<file path="src/rtl/adquisicion_de_temperatura.sv">
// Reads an 8-bit temperature over a 3-wire link and holds its 4-bit code on temp.
// Latency: temp/temp_valida update 17*DIV+1 cycles after cs_n falls.
// Backpressure: none; conversions repeat every 17*DIV+PERIODO+2 cycles while enabled.
module adquisicion_de_temperatura #(
    parameter int DIV     = 25,
    parameter int PERIODO = 50000
) (
    input  logic       clk,
    input  logic       rst_n,
    input  logic       habilitar,
    input  logic       sdata,
    output logic       cs_n,
    output logic       sclk,
    output logic [3:0] temp,
    output logic       temp_valida
);

    localparam int MAXC = (DIV > PERIODO) ? DIV : PERIODO;
    localparam int CW   = $clog2(MAXC + 1);

    typedef enum logic [2:0] {
        REPOSO,
        SELECCION,
        LECTURA,
        CODIFICA,
        ESPERA
    } estado_t;

    estado_t        estado_q, estado_d;
    logic [CW-1:0]  cnt_q, cnt_d;
    logic [4:0]     mitad_q, mitad_d;
    logic [7:0]     dato_q, dato_d;
    logic           cs_n_q, cs_n_d;
    logic           sclk_q, sclk_d;
    logic [3:0]     temp_q, temp_d;
    logic           valida_q, valida_d;

    // Saturating map from whole degrees to the decoder's 4-bit scale (37 C -> 8).
    function automatic logic [3:0] codificar(input logic [7:0] t);
        logic [3:0] c;
        if (t <= 8'd29) begin
            c = 4'd0;
        end else if (t >= 8'd44) begin
            c = 4'd15;
        end else begin
            c = 4'(t - 8'd29);
        end
        return c;
    endfunction

    always_ff @(posedge clk or negedge rst_n) begin
        if (!rst_n) begin
            estado_q <= REPOSO;
            cnt_q    <= '0;
            mitad_q  <= '0;
            dato_q   <= '0;
            cs_n_q   <= 1'b1;
            sclk_q   <= 1'b0;
            temp_q   <= 4'd8;
            valida_q <= 1'b0;
        end else begin
            estado_q <= estado_d;
            cnt_q    <= cnt_d;
            mitad_q  <= mitad_d;
            dato_q   <= dato_d;
            cs_n_q   <= cs_n_d;
            sclk_q   <= sclk_d;
            temp_q   <= temp_d;
            valida_q <= valida_d;
        end
    end

    always_comb begin
        estado_d = estado_q;
        cnt_d    = cnt_q;
        mitad_d  = mitad_q;
        dato_d   = dato_q;
        cs_n_d   = cs_n_q;
        sclk_d   = sclk_q;
        temp_d   = temp_q;
        valida_d = 1'b0;

        unique case (estado_q)
            REPOSO: begin
                cs_n_d = 1'b1;
                sclk_d = 1'b0;
                if (habilitar) begin
                    estado_d = SELECCION;
                    cs_n_d   = 1'b0;
                    cnt_d    = '0;
                    mitad_d  = '0;
                    dato_d   = '0;
                end
            end

            SELECCION: begin
                // Setup time ends with the first sclk rise, which also takes the MSB.
                if (cnt_q == CW'(DIV - 1)) begin
                    cnt_d    = '0;
                    estado_d = LECTURA;
                    sclk_d   = 1'b1;
                    mitad_d  = 5'd1;
                    dato_d   = {dato_q[6:0], sdata};
                end else begin
                    cnt_d = cnt_q + CW'(1);
                end
            end

            LECTURA: begin
                if (cnt_q == CW'(DIV - 1)) begin
                    cnt_d = '0;
                    if (mitad_q == 5'd16) begin
                        // sclk already low; this extra half-period is the hold before release.
                        estado_d = CODIFICA;
                    end else begin
                        mitad_d = mitad_q + 5'd1;
                        sclk_d  = ~sclk_q;
                        if (!sclk_q) begin
                            dato_d = {dato_q[6:0], sdata};
                        end
                    end
                end else begin
                    cnt_d = cnt_q + CW'(1);
                end
            end

            CODIFICA: begin
                cs_n_d   = 1'b1;
                sclk_d   = 1'b0;
                temp_d   = codificar(dato_q);
                valida_d = 1'b1;
                cnt_d    = '0;
                mitad_d  = '0;
                estado_d = ESPERA;
            end

            ESPERA: begin
                cs_n_d = 1'b1;
                if (cnt_q == CW'(PERIODO - 1)) begin
                    cnt_d    = '0;
                    estado_d = REPOSO;
                end else begin
                    cnt_d = cnt_q + CW'(1);
                end
            end

            default: begin
                estado_d = REPOSO;
                cs_n_d   = 1'b1;
                sclk_d   = 1'b0;
                cnt_d    = '0;
                mitad_d  = '0;
            end
        endcase
    end

    assign cs_n        = cs_n_q;
    assign sclk        = sclk_q;
    assign temp        = temp_q;
    assign temp_valida = valida_q;

endmodule
</file>
<file path="config.mk">
export PLATFORM = asap7
export DESIGN_NAME = adquisicion_de_temperatura
export DESIGN_NICKNAME = d
export VERILOG_FILES = /design/src/rtl/adquisicion_de_temperatura.sv
export SDC_FILE = /design/constraint.sdc
export NUM_CORES = 1
export LEC_CHECK = 0
export ABC_AREA = 1
export BUFFER_PORTS_ARGS = -buffer_cell BUFx3_ASAP7_75t_R
export CAP_MARGIN = 20
export CORE_ASPECT_RATIO = 0.6
export CORE_MARGIN = 0.5
export CORE_UTILIZATION = 35
export CORNER = TC
export DETAILED_ROUTE_END_ITERATION = 8
export MAX_ROUTING_LAYER = M5
export PLACE_DENSITY = 0.6
export SLEW_MARGIN = 20
export SYNTH_ARGS = -nofsm -noshare
export SYNTH_HDL_FRONTEND = slang
export SYNTH_SLANG_ARGS = --single-unit
</file>
<file path="constraint.sdc">
# times in ps, capacitances in fF
create_clock -name clk -period 370 [get_ports clk]
set_input_delay 55.5 -clock clk [delete_from_list [all_inputs] [get_ports clk]]
set_output_delay 55.5 -clock clk [all_outputs]
set_load 2 [all_outputs]
</file>
<file path="asap7_excerpts/config.mk">
# Excerpt of asap7/config.mk
# A value set with ?= is a default, which the design's own settings replace.
export DONT_USE_CELLS          = *x1p*_ASAP7* *xp*_ASAP7*
export DONT_USE_CELLS          += SDF* ICG*
export PLACE_DENSITY ?= 0.60
export MIN_ROUTING_LAYER       ?= M2
export MIN_CLK_ROUTING_LAYER   ?= M4
export MAX_ROUTING_LAYER       ?= M7
</file>
<file path="asap7_excerpts/tech.lef">
# Excerpt of asap7/lef/asap7_tech_1x_201209.lef
LAYER M1
  TYPE ROUTING ;
  DIRECTION VERTICAL ;
  PITCH 0.036 ;
  WIDTH 0.018 ;
END M1
LAYER M2
  TYPE ROUTING ;
  DIRECTION HORIZONTAL ;
  WIDTH 0.018 ;
  PITCH 0.045 0.036 ;
END M2
LAYER M3
  TYPE ROUTING ;
  DIRECTION VERTICAL ;
  PITCH 0.036 ;
  WIDTH 0.018 ;
END M3
LAYER M4
  TYPE ROUTING ;
  DIRECTION HORIZONTAL ;
  PITCH 0.048 ;
  WIDTH 0.024 ;
END M4
LAYER M5
  TYPE ROUTING ;
  DIRECTION VERTICAL ;
  PITCH 0.048 ;
  WIDTH 0.024 ;
END M5
LAYER M6
  TYPE ROUTING ;
  DIRECTION HORIZONTAL ;
  PITCH 0.064 ;
  WIDTH 0.032 ;
END M6
LAYER M7
  TYPE ROUTING ;
  DIRECTION VERTICAL ;
  PITCH 0.064 ;
  WIDTH 0.032 ;
  TYPE ROUTING ;
  DIRECTION VERTICAL ;
END M7
# Excerpt of asap7/lef/asap7sc7p5t_28_R_1x_220121a.lef
SITE asap7sc7p5t
  CLASS CORE ;
  SIZE 0.054 BY 0.270 ;
END asap7sc7p5t
</file>
<file path="asap7_excerpts/setRC.tcl">
# Excerpt of asap7/setRC.tcl
# Resistance in kohm and capacitance in fF, per um of wire. Final timing uses extracted values instead.
set_layer_rc -layer M2 -resistance 4.62311E-02 -capacitance 1.84542E-01
set_layer_rc -layer M3 -resistance 3.63251E-02 -capacitance 1.53955E-01
set_layer_rc -layer M4 -resistance 2.03083E-02 -capacitance 1.89434E-01
set_layer_rc -layer M5 -resistance 1.93005E-02 -capacitance 1.71593E-01
set_layer_rc -layer M6 -resistance 1.18619E-02 -capacitance 1.76146E-01
set_layer_rc -layer M7 -resistance 1.25311E-02 -capacitance 1.47030E-01
set_wire_rc -signal -resistance 3.23151E-02 -capacitance 1.73323E-01
set_wire_rc -clock -resistance 5.13971E-02 -capacitance 1.44549E-01
</file>
<file path="asap7_excerpts/cells.lib">
/* Parts of the Liberty data used for synthesis and timing (excerpt, values as in the source). It
   holds, for a selection of cell families, the type with the most total area after synthesis. It
   also covers part of the worst setup path after synthesis. Delay tables are given for some arcs of
   that path, cut to the rows and columns near its slews and loads. Further tables are examples,
   with their first few index points only. All files have the units and conditions of the first.
   Other cells, attributes and tables are omitted. */
/* asap7/lib/NLDM/asap7sc7p5t_INVBUF_RVT_TT_nldm_220122.lib.gz */
library (asap7sc7p5t_INVBUF_RVT_TT_nldm_211120) {
  delay_model : table_lookup;
  capacitive_load_unit (1,ff);
  leakage_power_unit : "1pW";
  time_unit : "1ps";
  voltage_unit : "1V";
  nom_temperature : 25;
  nom_voltage : 0.7;
  operating_conditions (PVT_0P7V_25C) {
    process : 1;
    temperature : 25;
    voltage : 0.7;
  }
  lu_table_template (delay_template_7x7_x1) {
    variable_1 : input_net_transition;
    variable_2 : total_output_net_capacitance;
  }
  cell (BUFx6f_ASAP7_75t_R) {
    area : 0.1458;
    pin (Y) {
      direction : output;
      function : "A";
      max_capacitance : 184.32;
      timing () {
        related_pin : "A";
        timing_sense : positive_unate;
        timing_type : combinational;
        cell_fall (delay_template_7x7_x1) {
          index_1 ("20, 40");
          index_2 ("11.52, 23.04, 46.08");
          values ( \
            "27.2467, 33.9522, 46.7578", \
            "33.501, 40.2615, 53.0502" \
          );
        }
      }
    }
    pin (A) {
      direction : input;
      capacitance : 1.20287;
    }
  }
  cell (INVx1_ASAP7_75t_R) {
    area : 0.04374;
    pin (Y) {
      direction : output;
      function : "!A";
      max_capacitance : 46.08;
      timing () {
        related_pin : "A";
        timing_sense : negative_unate;
        timing_type : combinational;
        cell_rise (delay_template_7x7_x1) {
          index_1 ("40, 80");
          index_2 ("1.44, 2.88");
          values ( \
            "20.6986, 28.2361", \
            "28.1233, 38.7407" \
          );
        }
      }
    }
    pin (A) {
      direction : input;
      capacitance : 0.619928;
    }
  }
}
/* asap7/lib/NLDM/asap7sc7p5t_OA_RVT_TT_nldm_211120.lib.gz */
library (asap7sc7p5t_OA_RVT_TT_nldm_211120) {
  lu_table_template (delay_template_7x7_x1) {
    variable_1 : input_net_transition;
    variable_2 : total_output_net_capacitance;
  }
  cell (OAI21x1_ASAP7_75t_R) {
    area : 0.11664;
    pin (Y) {
      direction : output;
      function : "(!A1 * !A2) + (!B)";
      max_capacitance : 46.08;
      timing () {
        related_pin : "A2";
        timing_sense : negative_unate;
        timing_type : combinational;
        cell_rise (delay_template_7x7_x1) {
          index_1 ("5, 10, 20");
          index_2 ("0.72, 1.44");
          values ( \
            "10.3322, 13.1683", \
            "11.6909, 14.5349", \
            "14.1583, 17.2087" \
          );
        }
      }
    }
    pin (A1) {
      direction : input;
      capacitance : 1.1124;
    }
    pin (A2) {
      direction : input;
      capacitance : 0.952497;
    }
    pin (B) {
      direction : input;
      capacitance : 1.25069;
    }
  }
}
/* asap7/lib/NLDM/asap7sc7p5t_SEQ_RVT_TT_nldm_220123.lib */
library (asap7sc7p5t_SEQ_RVT_TT_nldm_220123) {
  lu_table_template (delay_template_7x7) {
    variable_1 : input_net_transition;
    variable_2 : total_output_net_capacitance;
  }
  power_lut_template (passive_power_template_7x1) {
    variable_1 : input_transition_time;
  }
  cell (DFFASRHQNx1_ASAP7_75t_R) {
    area : 0.37908;
    leakage_power () {
      value : 288.555;
    }
    pin (QN) {
      direction : output;
      function : "IQN";
      max_capacitance : 46.08;
      timing () {
        related_pin : "CLK";
        timing_sense : non_unate;
        timing_type : rising_edge;
        cell_fall (delay_template_7x7) {
          index_1 ("5, 10");
          index_2 ("2.88, 5.76, 11.52");
          values ( \
            "67.2161, 80.6453, 102.26", \
            "68.9454, 82.3745, 103.994" \
          );
        }
      }
    }
    pin (CLK) {
      direction : input;
      capacitance : 0.462899;
      internal_power () {
        when : "(!D * !RESETN * !SETN * !QN)";
        rise_power (passive_power_template_7x1) {
          index_1 ("5, 10");
          values ( \
            "0.267014, 0.264108" \
          );
        }
      }
    }
    pin (D) {
      direction : input;
      capacitance : 0.561679;
    }
    pin (RESETN) {
      direction : input;
      capacitance : 0.73979;
    }
    pin (SETN) {
      direction : input;
      capacitance : 1.07945;
    }
    ff (IQN,IQNN) {
      clear : "!SETN";
      clocked_on : "CLK";
      next_state : "!D";
      preset : "!RESETN";
    }
  }
}
/* asap7/lib/NLDM/asap7sc7p5t_SIMPLE_RVT_TT_nldm_211120.lib.gz */
library (asap7sc7p5t_SIMPLE_RVT_TT_nldm_211120) {
  lu_table_template (delay_template_7x7_x1) {
    variable_1 : input_net_transition;
    variable_2 : total_output_net_capacitance;
  }
  cell (AND2x4_ASAP7_75t_R) {
    area : 0.1458;
    pin (Y) {
      direction : output;
      function : "(A * B)";
      max_capacitance : 184.32;
      timing () {
        related_pin : "A";
        timing_sense : positive_unate;
        timing_type : combinational;
        cell_fall (delay_template_7x7_x1) {
          index_1 ("10, 20");
          index_2 ("5.76, 11.52");
          values ( \
            "24.1266, 29.4089", \
            "27.8549, 33.1097" \
          );
        }
      }
    }
    pin (A) {
      direction : input;
      capacitance : 1.02282;
    }
    pin (B) {
      direction : input;
      capacitance : 0.986417;
    }
  }
  cell (AND3x4_ASAP7_75t_R) {
    area : 0.20412;
    pin (Y) {
      direction : output;
      function : "(A * B * C)";
      max_capacitance : 184.32;
      timing () {
        related_pin : "A";
        timing_sense : positive_unate;
        timing_type : combinational;
        cell_rise (delay_template_7x7_x1) {
          index_1 ("20, 40");
          index_2 ("2.88, 5.76");
          values ( \
            "29.6881, 33.8923", \
            "35.2086, 39.3627" \
          );
        }
      }
    }
    pin (A) {
      direction : input;
      capacitance : 0.994911;
    }
    pin (B) {
      direction : input;
      capacitance : 0.952843;
    }
    pin (C) {
      direction : input;
      capacitance : 0.984791;
    }
  }
  cell (NAND2x1_ASAP7_75t_R) {
    area : 0.08748;
    leakage_power () {
      value : 91.2355;
    }
    pin (Y) {
      direction : output;
      function : "(!A) + (!B)";
      max_capacitance : 46.08;
    }
    pin (A) {
      direction : input;
      capacitance : 0.990183;
    }
    pin (B) {
      direction : input;
      capacitance : 0.990331;
    }
  }
  cell (NOR2x1_ASAP7_75t_R) {
    area : 0.08748;
    leakage_power () {
      value : 82.0628;
    }
    pin (Y) {
      direction : output;
      function : "(!A * !B)";
      max_capacitance : 46.08;
    }
    pin (A) {
      direction : input;
      capacitance : 1.00136;
    }
    pin (B) {
      direction : input;
      capacitance : 1.01718;
    }
  }
  cell (NOR2x2_ASAP7_75t_R) {
    area : 0.1458;
    pin (Y) {
      direction : output;
      function : "(!A * !B)";
      max_capacitance : 92.16;
      timing () {
        related_pin : "B";
        timing_sense : negative_unate;
        timing_type : combinational;
        cell_fall (delay_template_7x7_x1) {
          index_1 ("10, 20");
          index_2 ("5.76, 11.52");
          values ( \
            "16.5004, 25.9813", \
            "20.0166, 29.4381" \
          );
        }
      }
    }
    pin (A) {
      direction : input;
      capacitance : 1.93079;
    }
    pin (B) {
      direction : input;
      capacitance : 2.05083;
    }
  }
}
</file>
# --- After elaboration in Yosys (flattened, before gate mapping) ---
# Cells that the tools add are included.
word_totals:
  ff_bits: 39
  input_bits: 4
  output_inout_bits: 7
op_classes:
  addsub: 3
  order_cmp: 2
  eq_ne: 14
  n_mux: 30
  bitwise_logic: 2
  n_reduce_logical: 7
op_table:
  columns: ["operator", "n"]
  rows:
  - ["16-bit two-way mux", 3]
  - ["16-bit case mux with 3 select lines", 1]
  - ["8-bit two-way mux", 5]
  - ["8-bit case mux with 3 select lines", 1]
  - ["5-bit two-way mux", 4]
  - ["5-bit case mux with 4 select lines", 1]
  - ["16-bit by 1-bit adder with 16-bit output, second input constant", 1]
  - ["16-bit == test, second input constant", 1]
  - ["16-bit by 5-bit == test with 1-bit output, second input constant", 1]
  - ["3-bit two-way mux", 5]
  - ["3-bit case mux with 5 select lines", 1]
  - ["2-bit != test, second input constant", 7]
  - ["5-bit AND reduction", 2]
  - ["8-bit by 6-bit >= comparator with 1-bit output, second input constant", 1]
  - ["8-bit by 5-bit less-or-equal comparator with 1-bit output, second input constant", 1]
  - ["4-bit two-way mux", 2]
  - ["3-bit by 2-bit == test with 1-bit output, second input constant", 2]
  - ["6-bit AND reduction", 1]
  - ["5-bit by 1-bit adder with 5-bit output, second input constant", 1]
  - ["5-bit == test, second input constant", 1]
  - ["1-bit two-way mux", 5]
  - ["4-bit AND reduction", 1]
  - ["4-bit subtractor, second input constant", 1]
  - ["3-bit by 1-bit == test with 1-bit output, second input constant", 1]
  - ["7 further kinds", 8]

# --- Depth between registers and ports, before layout ---
depth:
  depth_word: 4
  mapped_depth: 10

# --- Worst setup path after synthesis ---
# Ideal clock, no wire load.
synth_timing:
  path_kind: "register -> register"
  startpoint: "register estado_q[0]"
  endpoint: "register dato_q[5]"
  arrival_time_ps: 263.5
  required_time_ps: 341.4
  setup_slack_ps: 77.8
  stages_incl_launch_ff: 9
  n_path_buf: 1
  period_less_slack_ps: 292.2
  path_cell_list: "DFFASRHQNx1 INVx1 AND3x4 NOR2x2 INVx2 OAI21x1 BUFx6f AND2x4 OAI21x1"
synth_between:
  elab_chain_len: 3
  word_cells_on_any_way: 11
  classes_between: "eq/ne: 7; mux: 1; reduce/logical: 3"
synth_rtl:
  columns: ["element", "line", "text"]
  rows:
  - ["from (decl)", "29", "estado_t estado_q, estado_d;"]
  - ["from (signal assigned)", "62", "estado_q <= estado_d;"]
  - ["3-bit by 2-bit == test with 1-bit output (tied with other cells)", "83", "unique case (estado_q)"]
  - ["2-bit != test (no source line) or 3-bit nonzero test (tied branches)", null, null]
  - ["6-bit AND reduction (no source line)", null, null]
  - ["to (signal assigned)", "65", "dato_q <= dato_d;"]
  - ["to (decl)", "32", "logic [7:0] dato_q, dato_d;"]
# Parallel ways exist; a longest one is shown, timed or not.
# A chain may end at the register's enable or synchronous reset.

# --- Worst setup path after layout ---
layout_timing:
  startpoint: "register estado_q[2]"
  endpoint: "register dato_q[4]"
# The elaborated chain is that of the path after synthesis.

# --- Use of the excerpt's cells after synthesis ---
synth_cells_by_type:
  columns: ["lib_cell", "n", "area_um2"]
  rows:
  - ["DFFASRHQNx1", 39, 14.784]
  - ["NAND2x1", 38, 3.324]
  - ["NOR2x1", 37, 3.237]
  - ["OAI21x1", 25, 2.916]
  - ["INVx1", 37, 1.618]
  - ["NOR2x2", 5, 0.729]
  - ["AND3x4", 1, 0.204]
  - ["AND2x4", 1, 0.146]
  - ["BUFx6f", 1, 0.146]
  - ["types not in the excerpt (21)", 115, 13.836]
  - ["all cells", 299, 40.941]

# --- Worst setup path after synthesis, arc by arc ---
# Ideal clock, no wire load.
synth_path_start:
  path_kind: "register -> register"
  launch_clk_at_ps: 0.0
synth_arcs:
  columns: ["lib_cell", "pins", "edges", "input_slew_ps", "fanout", "output_load_fF", "arc_delay_ps", "out_arrival_ps"]
  rows:
  - ["DFFASRHQNx1", "CLK->QN", "rise->fall", 0.0, 3, 3.19, 66.9, 66.9]
  - ["INVx1", "A->Y", "fall->rise", 40.1, 3, 2.09, 24.1, 91.0]
  - ["AND3x4", "A->Y", "rise->rise", 28.2, 4, 4.43, 34.2, 125.2]
  - ["NOR2x2", "B->Y", "rise->fall", 18.7, 9, 9.43, 25.6, 150.8]
  - ["INVx2", "A->Y", "fall->rise", 40.4, 4, 4.11, 23.5, 174.2]
  - ["OAI21x1", "B->Y", "rise->fall", 27.4, 2, 2.19, 19.2, 193.4]
  - ["BUFx6f", "A->Y", "fall->fall", 22.7, 10, 11.65, 28.2, 221.6]
  - ["AND2x4", "A->Y", "fall->fall", 18.1, 8, 7.62, 28.8, 250.4]
  - ["OAI21x1", "A2->Y", "fall->rise", 18.5, 1, 0.56, 13.1, 263.5]
synth_capture:
  arrival_time_ps: 263.5
  required_time_ps: 341.4
  setup_slack_ps: 77.8

==> results.md <==
- Status: completed
- Top cell type's share of synthesized area: 36.1%
- Post-route antenna net violation count: 0
- Crit-path max FO: 9
- Final WL: just over 700 µm
- Seq/Total Area, Yosys: a little over a third
- Final Hold Fails: 0
- Synth top area cells: DFFASRHQNx1 36%, NAND2x1 8.1%, NOR2x1 7.9%, OAI21x1 7.1%, NAND3x1 6.3%
- Postcts setup bufs: 0
- Worst hold slack: 11.7 ps
- Tcrit/Tclk final: ~87%
- Largest net degree at the start of global routing: 40
- DRC: 0
- Placed inst area: 44.9 µm²
- Prevailing post-synth register cell: DFFASRHQNx1
- Drt pass-1 iters: 3
- Number of global-route vias before repair: between 2000 and 2500
- Routed WL per cell: roughly 1.7 µm
- Yosys warns: 1
- Number of buffers created by CTS: 5
- Post-synthesis xor/xnor area fraction: about 6.3%
- Slew headroom: between 50 and 60%
- Area grow syn2layout: 11.7%
- Max-Cap Viols: 0
- Startpoint Class: flop
- Final WS setup: ~47 ps
- GP Congestion: 0.544
- Die Y-Extent: approximately 9.4 µm
- Ant. Diodes: 0
- IO Pins: 11
- Vias: ~2600
- Fillers: between 500 and 600
- Finish-stage setup viols: 0
- Largest family of logic cells by synthesized area: simple AND/OR/NAND/NOR gates
- Worst slew pin tran: between 100 and 150 ps
- Share of cells above drive strength 1: 18.9%
- Worst vdd rail ir drop: 0.00179 V
- Initial Utilization: approximately 36%
- Nets@finish: 353
- Fmax: 3100 MHz
- Number of port buffers: 10
- Placed Cells: 402
- CTS clk-pin slew, worst paths: between 20 and 25 ps
- CP endpoint kind: flop
- Vias per cell: around 6.3
- Worst-skew pair later-pin latency: ~57 ps
- Total grt overflow: 0
- Cell with the most instances after synthesis: DFFASRHQNx1
- Final slew viol count: 0
- # rows: 30
- Arrival time at the worst endpoint: between 300 and 400 ps
- Pwr Density: roughly 3800 nW/µm²
- Place WS: roughly 45 ps
- Post-CTS Resized: 0
- Hold Crit Class: in2async
- Leading area contributor after synthesis: DFFASRHQNx1
- Critical path type: reg2reg
- H-tree depth: 2
- Simple-Gate Fraction of Synth Area: between 30 and 40%
- FF+latch count, synth: 39
- CTS Hold Bufs: 0
- CTS tree: done
- First-iteration detailed-routing DRC count: 74
- First-pass GRT wire length: approximately 1.2 mm
- Max Buffers Root-to-Sink: 2
- Post-Syn Area: 40.9 µm²
- Top cells by count, synth: 39 x DFFASRHQNx1, 38 x NAND2x1, 37 x INVx1, 37 x NOR2x1, 25 x OAI21x1
- Mapped Avg Cell Area: roughly 0.14 µm²
- Full die area: about 140 µm²
- Setup slack, reg-to-reg: 47 ps
- Final setup TNS: 0 ps
- Post-DP HPWL: roughly 570 µm
- Gr usage total: 8.69%
- Root Driver: BUFx4
- Core area: approximately 110 µm²
- Compound-Gate Fraction of Synth Area: approximately 16%
- Adder-cell area share of the yosys netlist: 0%
- Final cell count without fillers: 410
- Ys async rst share: between 90% and 100%
- Min Tclk post-route: between 300 and 400 ps
- Unrepaired setup endpoints after global routing: false
- Die X: 15.0 µm
- Clk_skew: roughly 3.3 ps
- P_leak: ~39 nW
- Yosys cell types: 30
- Fin area: approximately 46 µm²
- Clock Sinks: 39
- Cell count after synthesis: 299
- CP required: 408 ps
==> state kept, by name, summed over array words and instances, names as in the netlist <==
register	flops
cnt_q	16
dato_q	8
mitad_q	5
temp	4
estado_q	3
cs_n	1
sclk	1
temp_valida	1
==> per-layer routing <==
layer / global-route usage, % / vias up / wire, µm
M1: - / 1025 / -
M2: 19.9 / 1448 / 382
M3: 9.79 / 88 / 278
M4: 2.16 / 10 / 48
M5: 1.21 / 0 / 9
M6: - / 0 / 0
M7: - / - / 0
==> worst max-delay path: stages (launching register included) <==
cell	delay, ps
DFFASRHQNx1	82
NAND2x2	25
NOR2x2	26
NOR2x2	34
INVx2	26
OAI21x1	23
BUFx3	36
AND2x4	34
OAI21x1	15
==> where the power goes <==
group          total (mW)  internal (mW)  switching, mW
clock network      0.0832         0.0397         0.0435
logic             0.00726        0.00118        0.00605
registers          0.0822         0.0818       0.000372
total               0.173          0.123         0.0499
==> cell type report <==
type / count / area, µm² / area share (%)
multi-input cells: 204 / 23.1 / 50.5
flip-flops and latches: 39 / 14.8 / 32.3
inverters: 41 / 1.85 / 4.05
well taps: 60 / 1.75 / 3.83
tie cells: 39 / 1.71 / 3.73
repair buffers: 19 / 1.66 / 3.63
clock buffers: 7 / 0.787 / 1.72
clock inverters: 1 / 0.0875 / 0.191
==> worst paths after layout <==
| kind | from | end | cells after the start |
|---|---|---|---|
| max | estado_q[2]$_DFFE_PN0P_ | dato_q[4]$_DFFE_PN0P_ | 8 |
| min | rst_n | cnt_q[5]$_DFFE_PN0P_ | 1 |
| max reg2reg | estado_q[2]$_DFFE_PN0P_ | dato_q[4]$_DFFE_PN0P_ | 8 |
| min reg2reg | temp[3]$_DFFE_PN1P_ | temp[3]$_DFFE_PN1P_ | 1 |
| max in group asynchronous | rst_n | cs_n$_DFFE_PN1N_ | 1 |
| min in group clk | habilitar | cs_n$_DFFE_PN1N_ | 2 |
==> per-stage QoR <==
step	util, %	power, mW
after floorplan	-	0.0886
after global placement	39.9	0.0921
after detailed placement	39.9	0.0921
after CTS	40.7	0.175
after global routing	40.7	0.179
final	40.7	0.173
==> cells in the final DEF, fill, tap and decap left out, drive strengths merged <==
| master | synthesis | layout |
|---|---|---|
| AND2 | 9 | 9 |
| AND3 | 7 | 7 |
| AO21 | 7 | 7 |
| AOI21 | 4 | 4 |
| AOI22 | 1 | 1 |
| BUF | 14 | 26 |
| DFFASRHQN | 39 | 39 |
| INV | 41 | 42 |
| NAND2 | 39 | 39 |
| NAND3 | 16 | 16 |
| NOR2 | 42 | 42 |
| NOR3 | 6 | 6 |
| OA21 | 2 | 2 |
| OAI21 | 25 | 25 |
| OAI22 | 15 | 15 |
| OR2 | 1 | 1 |
| OR3 | 4 | 4 |
| OR4 | 9 | 9 |
| OR5 | 1 | 1 |
| TIEHI | 1 | 39 |
| XNOR2 | 3 | 3 |
| XOR2 | 13 | 13 |
==> logic make-up (layout without fill, tap and decap cells) <==
kind of cell / count (synthesis) / after routing
AND/OR/NAND/NOR: 134 / 134
buffers and inverters: 55 / 68
AO/OA/AOI/OAI: 54 / 54
flip-flops: 39 / 39
XOR/XNOR: 16 / 16
other: 1 / 39
No activity file was read; power rests on OpenSTA's default activity.
